## src/rtl/generation_scheduler.sv

```systemverilog
// ============================================================================
// Module   : generation_scheduler
// Purpose  : Steps one Game-of-Life generation row by row through the line
//            buffer, then swaps ping-pong banks on the next frame boundary.
// Revision : 1.0 - initial release
// ============================================================================
`default_nettype none

module generation_scheduler #(
    parameter int ROWS  = 720,
    parameter int ROW_W = 10,
    parameter int GEN_W = 16
) (
    input  logic             out_stream_aclk,
    input  logic             periph_resetn,
    input  logic             run,
    input  logic             step,
    input  logic             clear,
    input  logic             frame_done,
    input  logic             row_valid,
    output logic             calc_flag,
    output logic [ROW_W-1:0] calc_row,
    output logic             read_bank,
    output logic             write_bank,
    output logic             busy,
    output logic             gen_done,
    output logic [GEN_W-1:0] gen_count
);

    typedef enum logic [1:0] {
        ST_IDLE      = 2'd0,
        ST_CALC      = 2'd1,
        ST_WAIT_SWAP = 2'd2
    } state_t;

    localparam logic [ROW_W-1:0] C_LAST_ROW = ROW_W'(ROWS - 1);

    state_t             state_q,     state_d;
    logic               calc_flag_q, calc_flag_d;
    logic [ROW_W-1:0]   calc_row_q,  calc_row_d;
    logic               read_bank_q, read_bank_d;
    logic               gen_done_q,  gen_done_d;
    logic [GEN_W-1:0]   gen_count_q, gen_count_d;

    always_ff @(posedge out_stream_aclk or negedge periph_resetn) begin
        if (!periph_resetn) begin
            state_q     <= ST_IDLE;
            calc_flag_q <= 1'b0;
            calc_row_q  <= '0;
            read_bank_q <= 1'b0;
            gen_done_q  <= 1'b0;
            gen_count_q <= '0;
        end else begin
            state_q     <= state_d;
            calc_flag_q <= calc_flag_d;
            calc_row_q  <= calc_row_d;
            read_bank_q <= read_bank_d;
            gen_done_q  <= gen_done_d;
            gen_count_q <= gen_count_d;
        end
    end

    always_comb begin
        state_d     = state_q;
        calc_flag_d = calc_flag_q;
        calc_row_d  = calc_row_q;
        read_bank_d = read_bank_q;
        gen_done_d  = 1'b0;
        gen_count_d = gen_count_q;

        if (clear) begin
            state_d     = ST_IDLE;
            calc_flag_d = 1'b0;
            calc_row_d  = '0;
            read_bank_d = 1'b0;
            gen_count_d = '0;
        end else begin
            case (state_q)
                ST_IDLE: begin
                    if (run || step) begin
                        state_d     = ST_CALC;
                        calc_flag_d = 1'b1;
                        calc_row_d  = '0;
                    end
                end
                ST_CALC: begin
                    if (row_valid) begin
                        if (calc_row_q == C_LAST_ROW) begin
                            state_d     = ST_WAIT_SWAP;
                            calc_flag_d = 1'b0;
                            calc_row_d  = '0;
                        end else begin
                            calc_row_d = calc_row_q + 1'b1;
                        end
                    end
                end
                ST_WAIT_SWAP: begin
                    // Swapping only here keeps the display bank stable mid-frame.
                    if (frame_done) begin
                        state_d     = ST_IDLE;
                        read_bank_d = ~read_bank_q;
                        gen_count_d = gen_count_q + 1'b1;
                        gen_done_d  = 1'b1;
                    end
                end
                default: begin
                    state_d     = ST_IDLE;
                    calc_flag_d = 1'b0;
                    calc_row_d  = '0;
                end
            endcase
        end
    end

    assign calc_flag  = calc_flag_q;
    assign calc_row   = calc_row_q;
    assign read_bank  = read_bank_q;
    assign write_bank = ~read_bank_q;
    assign busy       = (state_q != ST_IDLE);
    assign gen_done   = gen_done_q;
    assign gen_count  = gen_count_q;

endmodule

`default_nettype wire
```

## config.mk

```make
export PLATFORM = ihp-sg13g2
export DESIGN_NAME = generation_scheduler
export DESIGN_NICKNAME = d
export VERILOG_FILES = /design/src/rtl/generation_scheduler.sv
export SDC_FILE = /design/constraint.sdc
export NUM_CORES = 1
export LEC_CHECK = 0
export BUFFER_PORTS_ARGS = -buffer_cell sg13g2_buf_2
export CAP_MARGIN = 10
export CORE_UTILIZATION = 39
export CTS_BUF_LIST = sg13g2_buf_2 sg13g2_buf_4 sg13g2_buf_8
export DETAILED_ROUTE_END_ITERATION = 8
export SYNTH_ARGS = -nofsm -noshare
export SYNTH_HDL_FRONTEND = slang
export SYNTH_SLANG_ARGS = --single-unit
```

## constraint.sdc

```tcl
create_clock -name out_stream_aclk -period 3.5 [get_ports out_stream_aclk]
set_input_delay 0 -clock out_stream_aclk [delete_from_list [all_inputs] [get_ports out_stream_aclk]]
set_output_delay 0 -clock out_stream_aclk [all_outputs]
set_load 0.02 [all_outputs]
```

## ihp-sg13g2_excerpts/config.mk

```make
# Some lines of ihp-sg13g2/config.mk
# The design's config.mk overrides what is set with ?=.
export DONT_USE_CELLS += \
sg13g2_lgcp_1 \
sg13g2_sighold \
sg13g2_slgcp_1 \
sg13g2_dfrbp_2
export CORE_MARGIN ?= 17.5
export PLACE_DENSITY ?= 0.65
export MIN_ROUTING_LAYER    ?= Metal2
export MAX_ROUTING_LAYER    ?= Metal5
```

## ihp-sg13g2_excerpts/tech.lef

```lef
# Some lines of ihp-sg13g2/lef/sg13g2_tech.lef
LAYER Metal2
  TYPE ROUTING ;
  DIRECTION VERTICAL ;
  PITCH 0.48 ;
  WIDTH 0.20 ;
END Metal2
LAYER Metal3
  TYPE ROUTING ;
  DIRECTION HORIZONTAL ;
  PITCH 0.42 ;
  WIDTH 0.20 ;
END Metal3
LAYER Metal4
  TYPE ROUTING ;
  DIRECTION VERTICAL ;
  PITCH 0.48 ;
  WIDTH 0.20 ;
END Metal4
LAYER Metal5
  TYPE ROUTING ;
  DIRECTION HORIZONTAL ;
  PITCH 0.42 ;
  WIDTH 0.20 ;
END Metal5
# Some lines of ihp-sg13g2/lef/sg13g2_stdcell.lef
SITE CoreSite
  CLASS CORE ;
  SIZE 0.48 BY 3.78 ;
END CoreSite
```

## ihp-sg13g2_excerpts/setRC.tcl

```tcl
# Some lines of ihp-sg13g2/setRC.tcl
# Resistance in kohm and capacitance in pF, per um of wire. Final timing uses extracted values instead.
set_layer_rc -layer Metal2 -resistance 2.53519E-03 -capacitance 1.69121E-04
set_layer_rc -layer Metal3 -resistance 1.54329E-03 -capacitance 1.82832E-04
set_layer_rc -layer Metal4 -resistance 6.31424E-04 -capacitance 1.66454E-04
set_layer_rc -layer Metal5 -resistance 6.84051E-04 -capacitance 8.57431E-05
set_wire_rc -signal -resistance 2.07259E-03 -capacitance 1.73072E-04
set_wire_rc -clock -resistance 2.48603E-03 -capacitance 1.44812E-04
```

## ihp-sg13g2_excerpts/cells.lib

```liberty
/* Parts of the Liberty data used for synthesis and timing (excerpt, values as in the source). It
   holds, for a selection of cell families, the type with the most total area after synthesis. Some
   cells of the worst setup path after synthesis are included. Some of that path's arcs have their
   delay table, with only the index points near the path's slews and loads. Further tables are
   examples, with their first few index points only. Everything else is left out. */
/* ihp-sg13g2/lib/sg13g2_stdcell_typ_1p20V_25C.lib */
library (sg13g2_stdcell_typ_1p20V_25C) {
  delay_model : table_lookup;
  capacitive_load_unit (1,pf);
  leakage_power_unit : "1pW";
  time_unit : "1ns";
  voltage_unit : "1V";
  nom_temperature : 25;
  nom_voltage : 1.2;
  operating_conditions (sg13g2_stdcell_typ_1p20V_25C) {
    process : 1;
    temperature : 25;
    voltage : 1.2;
  }
  lu_table_template (TIMING_DELAY_7x7ds1) {
    variable_1 : input_net_transition;
    variable_2 : total_output_net_capacitance;
  }
  power_lut_template (passive_POWER_7x1ds1) {
    variable_1 : input_transition_time;
  }
  cell (sg13g2_a21oi_1) {
    area : 9.072;
    pin (Y) {
      direction : "output";
      function : "!((A1*A2)+B1)";
      timing () {
        related_pin : "A2";
        timing_sense : negative_unate;
        timing_type : combinational;
        cell_rise (TIMING_DELAY_7x7ds1) {
          index_1 ("0.0186, 0.0966");
          index_2 ("0.001, 0.0234");
          values ( \
            "0.0549455, 0.186451", \
            "0.0831245, 0.219637" \
          );
        }
      }
    }
    pin (A1) {
      direction : "input";
      capacitance : 0.00301392;
    }
    pin (A2) {
      direction : "input";
      capacitance : 0.00304949;
    }
    pin (B1) {
      direction : "input";
      capacitance : 0.00287829;
    }
  }
  cell (sg13g2_buf_4) {
    area : 14.5152;
    pin (X) {
      direction : "output";
      function : "A";
      timing () {
        related_pin : "A";
        timing_sense : positive_unate;
        timing_type : combinational;
        cell_fall (TIMING_DELAY_7x7ds1) {
          index_1 ("0.0186, 0.0966");
          index_2 ("0.001, 0.0936");
          values ( \
            "0.0624446, 0.126646", \
            "0.0998451, 0.165055" \
          );
        }
      }
    }
    pin (A) {
      direction : "input";
      capacitance : 0.00370215;
    }
  }
  cell (sg13g2_dfrbpq_1) {
    area : 48.9888;
    cell_leakage_power : 510.516;
    pin (Q) {
      direction : "output";
      function : "IQ";
      timing () {
        related_pin : "CLK";
        timing_sense : non_unate;
        timing_type : rising_edge;
        cell_fall (TIMING_DELAY_7x7ds1) {
          index_1 ("0.0186, 0.0966");
          index_2 ("0.001, 0.0234, 0.039");
          values ( \
            "0.154285, 0.209118, 0.243731", \
            "0.191894, 0.246853, 0.281603" \
          );
        }
      }
    }
    pin (CLK) {
      direction : "input";
      capacitance : 0.00276968;
      internal_power () {
        rise_power (passive_POWER_7x1ds1) {
          index_1 ("0.0186, 0.0966, 0.174");
          values ( \
            "0.0110468, 0.0106605, 0.0106869" \
          );
        }
      }
    }
    pin (D) {
      direction : "input";
      capacitance : 0.00141962;
    }
    pin (RESET_B) {
      direction : "input";
      capacitance : 0.00508666;
    }
    ff (IQ,IQN) {
      clear : "RESET_B'";
      clocked_on : "CLK";
      next_state : "D";
    }
  }
  cell (sg13g2_o21ai_1) {
    area : 9.072;
    cell_leakage_power : 126.64;
    pin (Y) {
      direction : "output";
      function : "!((A1+A2)*B1)";
    }
    pin (A1) {
      direction : "input";
      capacitance : 0.00337155;
    }
    pin (A2) {
      direction : "input";
      capacitance : 0.0033406;
    }
    pin (B1) {
      direction : "input";
      capacitance : 0.00320963;
    }
  }
  cell (sg13g2_or3_1) {
    area : 12.7008;
    cell_leakage_power : 121.923;
    pin (X) {
      direction : "output";
      function : "(A+B+C)";
      timing () {
        related_pin : "C";
        timing_sense : positive_unate;
        timing_type : combinational;
        cell_fall (TIMING_DELAY_7x7ds1) {
          index_1 ("0.0186, 0.0966");
          index_2 ("0.001, 0.0234, 0.039");
          values ( \
            "0.11264, 0.18736, 0.225768", \
            "0.141305, 0.216676, 0.254781" \
          );
        }
      }
    }
    pin (A) {
      direction : "input";
      capacitance : 0.00259423;
    }
    pin (B) {
      direction : "input";
      capacitance : 0.00252763;
    }
    pin (C) {
      direction : "input";
      capacitance : 0.00240308;
    }
  }
}
```

**After elaboration in Yosys (flattened, before gate mapping)**

Index checks and enable logic that the tools add are counted.

- Add/subtract/negate cells: 2
- Eq/ne operators: 8
- Multiplexer cells: 25
- Bitwise logic cells: 1
- Reduce and logical (&&, ||, !) cells: 9

Operators by type and width:

| cell | number |
|---|---|
| two-way mux 16 bit | 3 |
| two-way mux 10 bit | 4 |
| one-hot mux 10 bit (3 select lines) | 1 |
| adder 16 x 1 -> 16 bit, second input constant | 1 |
| != test 3 bit, second input constant | 4 |
| adder 10 x 1 -> 10 bit, second input constant | 1 |
| equality test 10 bit, second input constant | 1 |
| two-way mux 1 bit | 10 |
| two-way mux 2 bit | 5 |
| AND reduction 4 bit | 2 |
| one-hot mux 2 bit (3 select lines) | 1 |
| nonzero test 2 bit | 3 |
| one-hot mux 1 bit (3 select lines) | 1 |
| AND reduction 3 bit | 1 |
| equality test 2 x 1 -> 1 bit, second input constant | 1 |
| equality test 2 bit, second input constant | 1 |
| logical NOT 2 bit | 1 |
| != test 2 bit, second input constant | 1 |
| AND reduction 2 bit | 1 |
| logical OR 1 bit | 1 |
| NOT 1 bit | 1 |

- Bits in registers: 31
- Input port bits: 7
- Output and inout bits: 31
- Word-level logic and storage cells: 51

**Logic depth before layout (Yosys ltp)**

- Depth after elaboration: 5
- Gate-level depth with buffers: 7
- Depth with buffers taken out: 4

**Worst setup path before layout**

Ideal clock, no wire load.

- Kind: flip-flop to flip-flop
- Start point: register state_q[0]
- End point: register gen_count_q[7] (netlist: gen_count[7])
- Library setup time: 0.127 ns
- Arrival: 0.966 ns
- Required time: 3.373 ns
- Path slack: 2.407 ns
- Cell stages (with the launch flop): 8
- Period minus slack after synthesis: 1.093 ns
- Cell sequence: dfrbpq_1 > nand3b_1 > buf_4 > or4_1 > buf_4 > buf_8 > or3_1 > a21oi_1

- Word-level cells in the longest chain between the ends: 3

Ends and longest elaborated chain:

| item | line | RTL |
|---|---|---|
| from (decl) | 38 | `state_t state_q, state_d;` |
| from (signal assigned) | 54 | `state_q <= state_d;` |
| equality test 2 bit | 78 | `case (state_q)` |
| nonzero test 2 bit (no line) | -- |  |
| AND reduction 2 bit (no line) | -- |  |
| to (signal assigned) | 59 | `gen_count_q <= gen_count_d;` |
| to (decl) | 43 | `logic [GEN_W-1:0] gen_count_q, gen_count_d;` |

Every way passes these cells.
A chain may end at the register's enable or synchronous reset.

**Final worst setup path**

- Start point: register state_q[1]
- End point: register calc_row_q[9] (netlist: calc_row[9])

- Word-level cells in the longest chain between the ends: 3

Ends and longest elaborated chain:

| item | line | RTL |
|---|---|---|
| equality test 2 x 1 -> 1 bit (tied with other cells) | 78 |  |
| != test 3 bit (no line) (tied with other cells) | -- |  |
| AND reduction 3 bit (no line) / two-way mux 10 bit (equally long branches) | -- |  |
| to (signal assigned) | 56 | `calc_row_q <= calc_row_d;` |
| to (decl) | 40 | `logic [ROW_W-1:0] calc_row_q, calc_row_d;` |

Parallel ways exist; a longest one is shown, timed or not.

**Use of the excerpt's cells after synthesis**

Instances and area:

| library cell | number | area of all instances (um^2) |
|---|---|---|
| dfrbpq_1 | 31 | 1,518.7 |
| o21ai_1 | 20 | 181.4 |
| or3_1 | 11 | 139.7 |
| a21oi_1 | 10 | 90.7 |
| buf_4 | 2 | 29.0 |
| types not in the excerpt (21) | 109 | 1,050.4 |
| all cells | 183 | 3,010.0 |

**Slew, load and delay along the worst setup path after synthesis**

Ideal clock, no wire load.

- Kind: flip-flop to flip-flop
- Launch clock arrival: 0.0000 ns

Arcs:

| library cell | timing arc | edges | input transition (ns) | output load (pF) | arc delay (ns) | output arrival (ns) |
|---|---|---|---|---|---|---|
| dfrbpq_1 | CLK to Q | rise to fall | 0.0000 | 0.0190 | 0.1894 | 0.1894 |
| nand3b_1 | A_N to Y | fall to fall | 0.0662 | 0.0036 | 0.1111 | 0.3005 |
| buf_4 | A to X | fall to fall | 0.0636 | 0.0305 | 0.1047 | 0.4052 |
| or4_1 | B to X | fall to fall | 0.0391 | 0.0036 | 0.1982 | 0.6034 |
| buf_4 | A to X | fall to fall | 0.0439 | 0.0280 | 0.0934 | 0.6968 |
| buf_8 | A to X | fall to fall | 0.0367 | 0.0335 | 0.0832 | 0.7799 |
| or3_1 | C to X | fall to fall | 0.0286 | 0.0030 | 0.1230 | 0.9029 |
| a21oi_1 | A2 to Y | fall to rise | 0.0349 | 0.0014 | 0.0633 | 0.9662 |

- Arrival: 0.9662 ns
- Required time: 3.3734 ns
- Path slack: 2.4073 ns

==> results_dict.tcl <==
set metrics [dict create \
    status "complete, no violations" \
    htree_levels 3 \
    cp.arrival_ns 1.44 \
    setup.worst_path.start_class "register" \
    drt-initial-drc-count 107 \
    p_sw_mw 0.106 \
    cpPeakStageDelay_ns 0.33 \
    grt_max_degree 9 \
    ioPinCount 38 \
    path_clk_slew_ns 0.04 \
    core_region_area_um2 7260 \
    grt_use_total 0.0540 \
    clock_latency_ns 0.22 \
    place_congestion 0.492 \
    cp_slowest_cell "a221oi_1" \
    p_clk_frac 0.256 \
    synthSimpleGateAreaFrac 0.271 \
    layoutNonFillerInstCount 236 \
    drv_fanout 0 \
    placedCellCount 225 \
    maxUsedRoutingLayer "Metal4" \
    rows 22 \
    peakVddDrop_v 0.00384 \
    cp_max_fo 7 \
    cp_common_cell "buf_1" \
    die_width_um 123 \
    rsz0062_at_grt "false" \
    tapCellCount 0 \
    hpwl_mm 4.25 \
    avgRoutedWirePerCell_um 23.9 \
    syn_inst 183 \
    wl_metal2_mm 2.99 \
    worst_pin_slew_ns 0.355 \
    layout.nets 244 \
    ys_warn_count 1 \
    p_leak_nw 248 \
    cts_setup_buffers 0 \
    cts_tree "built" \
    power_frac_seq 0.699 \
    synth_compound_area_frac 0.132 \
    vias_per_cell 6.03 \
    utilization 0.482 \
    cts_buffers 9 \
    synth_nets 190 \
    synthFlopType "dfrbpq_1" \
    io_buffers 37 \
    synth_mux_area_frac 0.00603 \
    critical_path.top_delay_family "compound AO/OA/AOI/OAI gates" \
    first_pass_iters 4 \
    hold_viol 0 \
    fin_skew_ns 0.00583 \
    fin_area_um2 3500 \
    antenna_found_initial 0 \
    drc 0 \
    cts.sinks 31 \
    synth_comb_area_leader "simple AND/OR/NAND/NOR gates" \
    synth_seq_cells 31 \
    ys_types 26 \
    criticalPathCategory "register to register" \
    synth-xor-area-share 0.0386 \
    crit_path_cell_trace "or2_1, a221oi_1, buf_1, buf_1, o21ai_1, a22oi_1" \
    cts_resized 0 \
    postCtsHoldBufs 1 \
    fin_crit_sh 0.384 \
    cts_max_path_buffers 2 \
    wl_metal3_mm 2.59 \
    initial_utilization 0.414 \
    chipHeight_um 123 \
    syn_avg_cell_area_um2 16.4 \
    maxSlewHeadroom 0.859 \
    routed_wl_mm 5.65 \
    layout-drive-gt1-share 0.195 \
    swShare 0.152 \
    place_area_um2 3350 \
    fin_crit_ns 1.34 \
    wl_metal4_um 77 \
    maxSlewViolCount 0 \
    finalSetupViolCount 0 \
    ant_nets 0 \
    dieArea_um2 15100 \
    comb_power_share 0.044 \
    grt_pass1_wl_mm 9.14 \
    tns_ns 0 \
    hp-class "primary input to register" \
    p_per_area_nw_per_um2 198 \
    worstPathRequired_ns 3.59 \
    max_freq_mhz 744 \
    cap_violations 0 \
    syn_area_um2 3010 \
    intPower_mw 0.588 \
    path_buf_inv 2 \
    yosysSeqAreaShare 0.505 \
    hold_slack_ns 0.00981 \
    crit_path_end_kind "register" \
    antenna_cells 0 \
    area_growth_pct 16.4 \
    grt_pass1_vias 1464 \
    via_count 1424 \
    grt_remaining_overflow 0 \
    cts_root_buffer "buf_4" \
]
-- worst register-to-register path, stage by stage, from the launching register on --
cell      delay, ns
dfrbpq_1       0.22
or2_1          0.13
a221oi_1       0.33
buf_1          0.22
buf_1          0.16
o21ai_1        0.09
a22oi_1        0.08
-- per-layer routing --
layer   global-route usage  up-vias
Metal5                   0        -
Metal2               0.134      631
Metal1                   -      776
Metal3              0.0875       17
Metal4                   0        0
-- state kept, by name, summed over array words and instances (netlist names) --
register / count
calc_row: 10
read_bank: 1
gen_done: 1
gen_count: 16
state_q: 2
calc_flag: 1
-- cell usage in the layout (no fill, tap or decap) --
master	netlist	layout
and4_1	2	2
nand2b_1	4	4
nand4_1	6	6
buf_2	0	37
buf_1	5	13
a21o_1	5	5
xnor2_1	8	8
and3_1	1	1
and2_1	6	6
a221oi_1	2	2
dfrbpq_1	31	31
buf_4	2	9
a22oi_1	3	3
or4_1	4	4
or3_1	11	11
inv_1	10	11
nor3_1	6	6
nor2_1	19	19
a21oi_1	10	10
nand3b_1	2	2
nand2_1	8	8
mux2_1	1	1
dlygate4sd3_1	0	1
nor2b_1	1	1
o21ai_1	20	20
or2_1	5	5
nand3_1	10	10
-- per-stage QoR --
| stage | setup WS, ns | power, mW |
|---|---|---|
| floorplan | 2.41 | 0.505 |
| global placement | 2.25 | 0.521 |
| detailed placement | 2.16 | 0.521 |
| CTS | 2.17 | 0.701 |
| finish | 2.16 | 0.694 |
| global route | 2.03 | 0.719 |
-- cell families (layout without fill, tap and decap cells) --
kind of cell / count (synthesis) / after routing
and+or+nand+nor: 85 / 85
DFF: 31 / 31
AOI/OAI and AO/OA: 40 / 40
muxes: 1 / 1
xor gates and xnor gates: 8 / 8
buffers and inverters: 18 / 71
-- power groups by stage --
| stage | Combinational (mW) | Clock, mW | Sequential [mW] |
|---|---|---|---|
| global placement | 0.0303 | 0 | 0.491 |
| finish | 0.0307 | 0.178 | 0.485 |
| CTS | 0.0311 | 0.184 | 0.485 |
| detailed placement | 0.0304 | 0 | 0.491 |
| global route | 0.0348 | 0.199 | 0.485 |
| floorplan | 0.0137 | 0 | 0.492 |
-- worst paths after layout --
kind,start,to,slack (ns),depth (start not counted)
max,state_q[1],calc_row[9],2.16,6
min reg2reg,gen_count[15],gen_count[15],0.32,2
max reg2reg,state_q[1],calc_row[9],2.16,6
min,frame_done,state_q[1],0.01,4
max in group asynchronous,periph_resetn,gen_count[7],2.67,4
min in group asynchronous,periph_resetn,gen_count[2],0.34,2
-- synthesized netlist by cell type, types with 6 or more instances --
cell type  number  share of area
nand3_1        10          0.030
o21ai_1        20          0.060
nand4_1         6          0.022
or3_1          11          0.046
and2_1          6          0.018
xnor2_1         8          0.039
nor2_1         19          0.046
nand2_1         8          0.019
inv_1          10          0.018
nor3_1          6          0.018
a21oi_1        10          0.030
dfrbpq_1       31           0.50
-- final cells by class --
cell class,count,area [µm²]
Inverter,10,54.4
Clock buffer,9,131
Sequential cell,31,1520
Fill cell,445,3760
Timing Repair Buffer,51,446
Clock inverter,1,5.44
Multi-Input combinational cell,134,1350
Note: power is estimated with default switching activity, not from simulation.
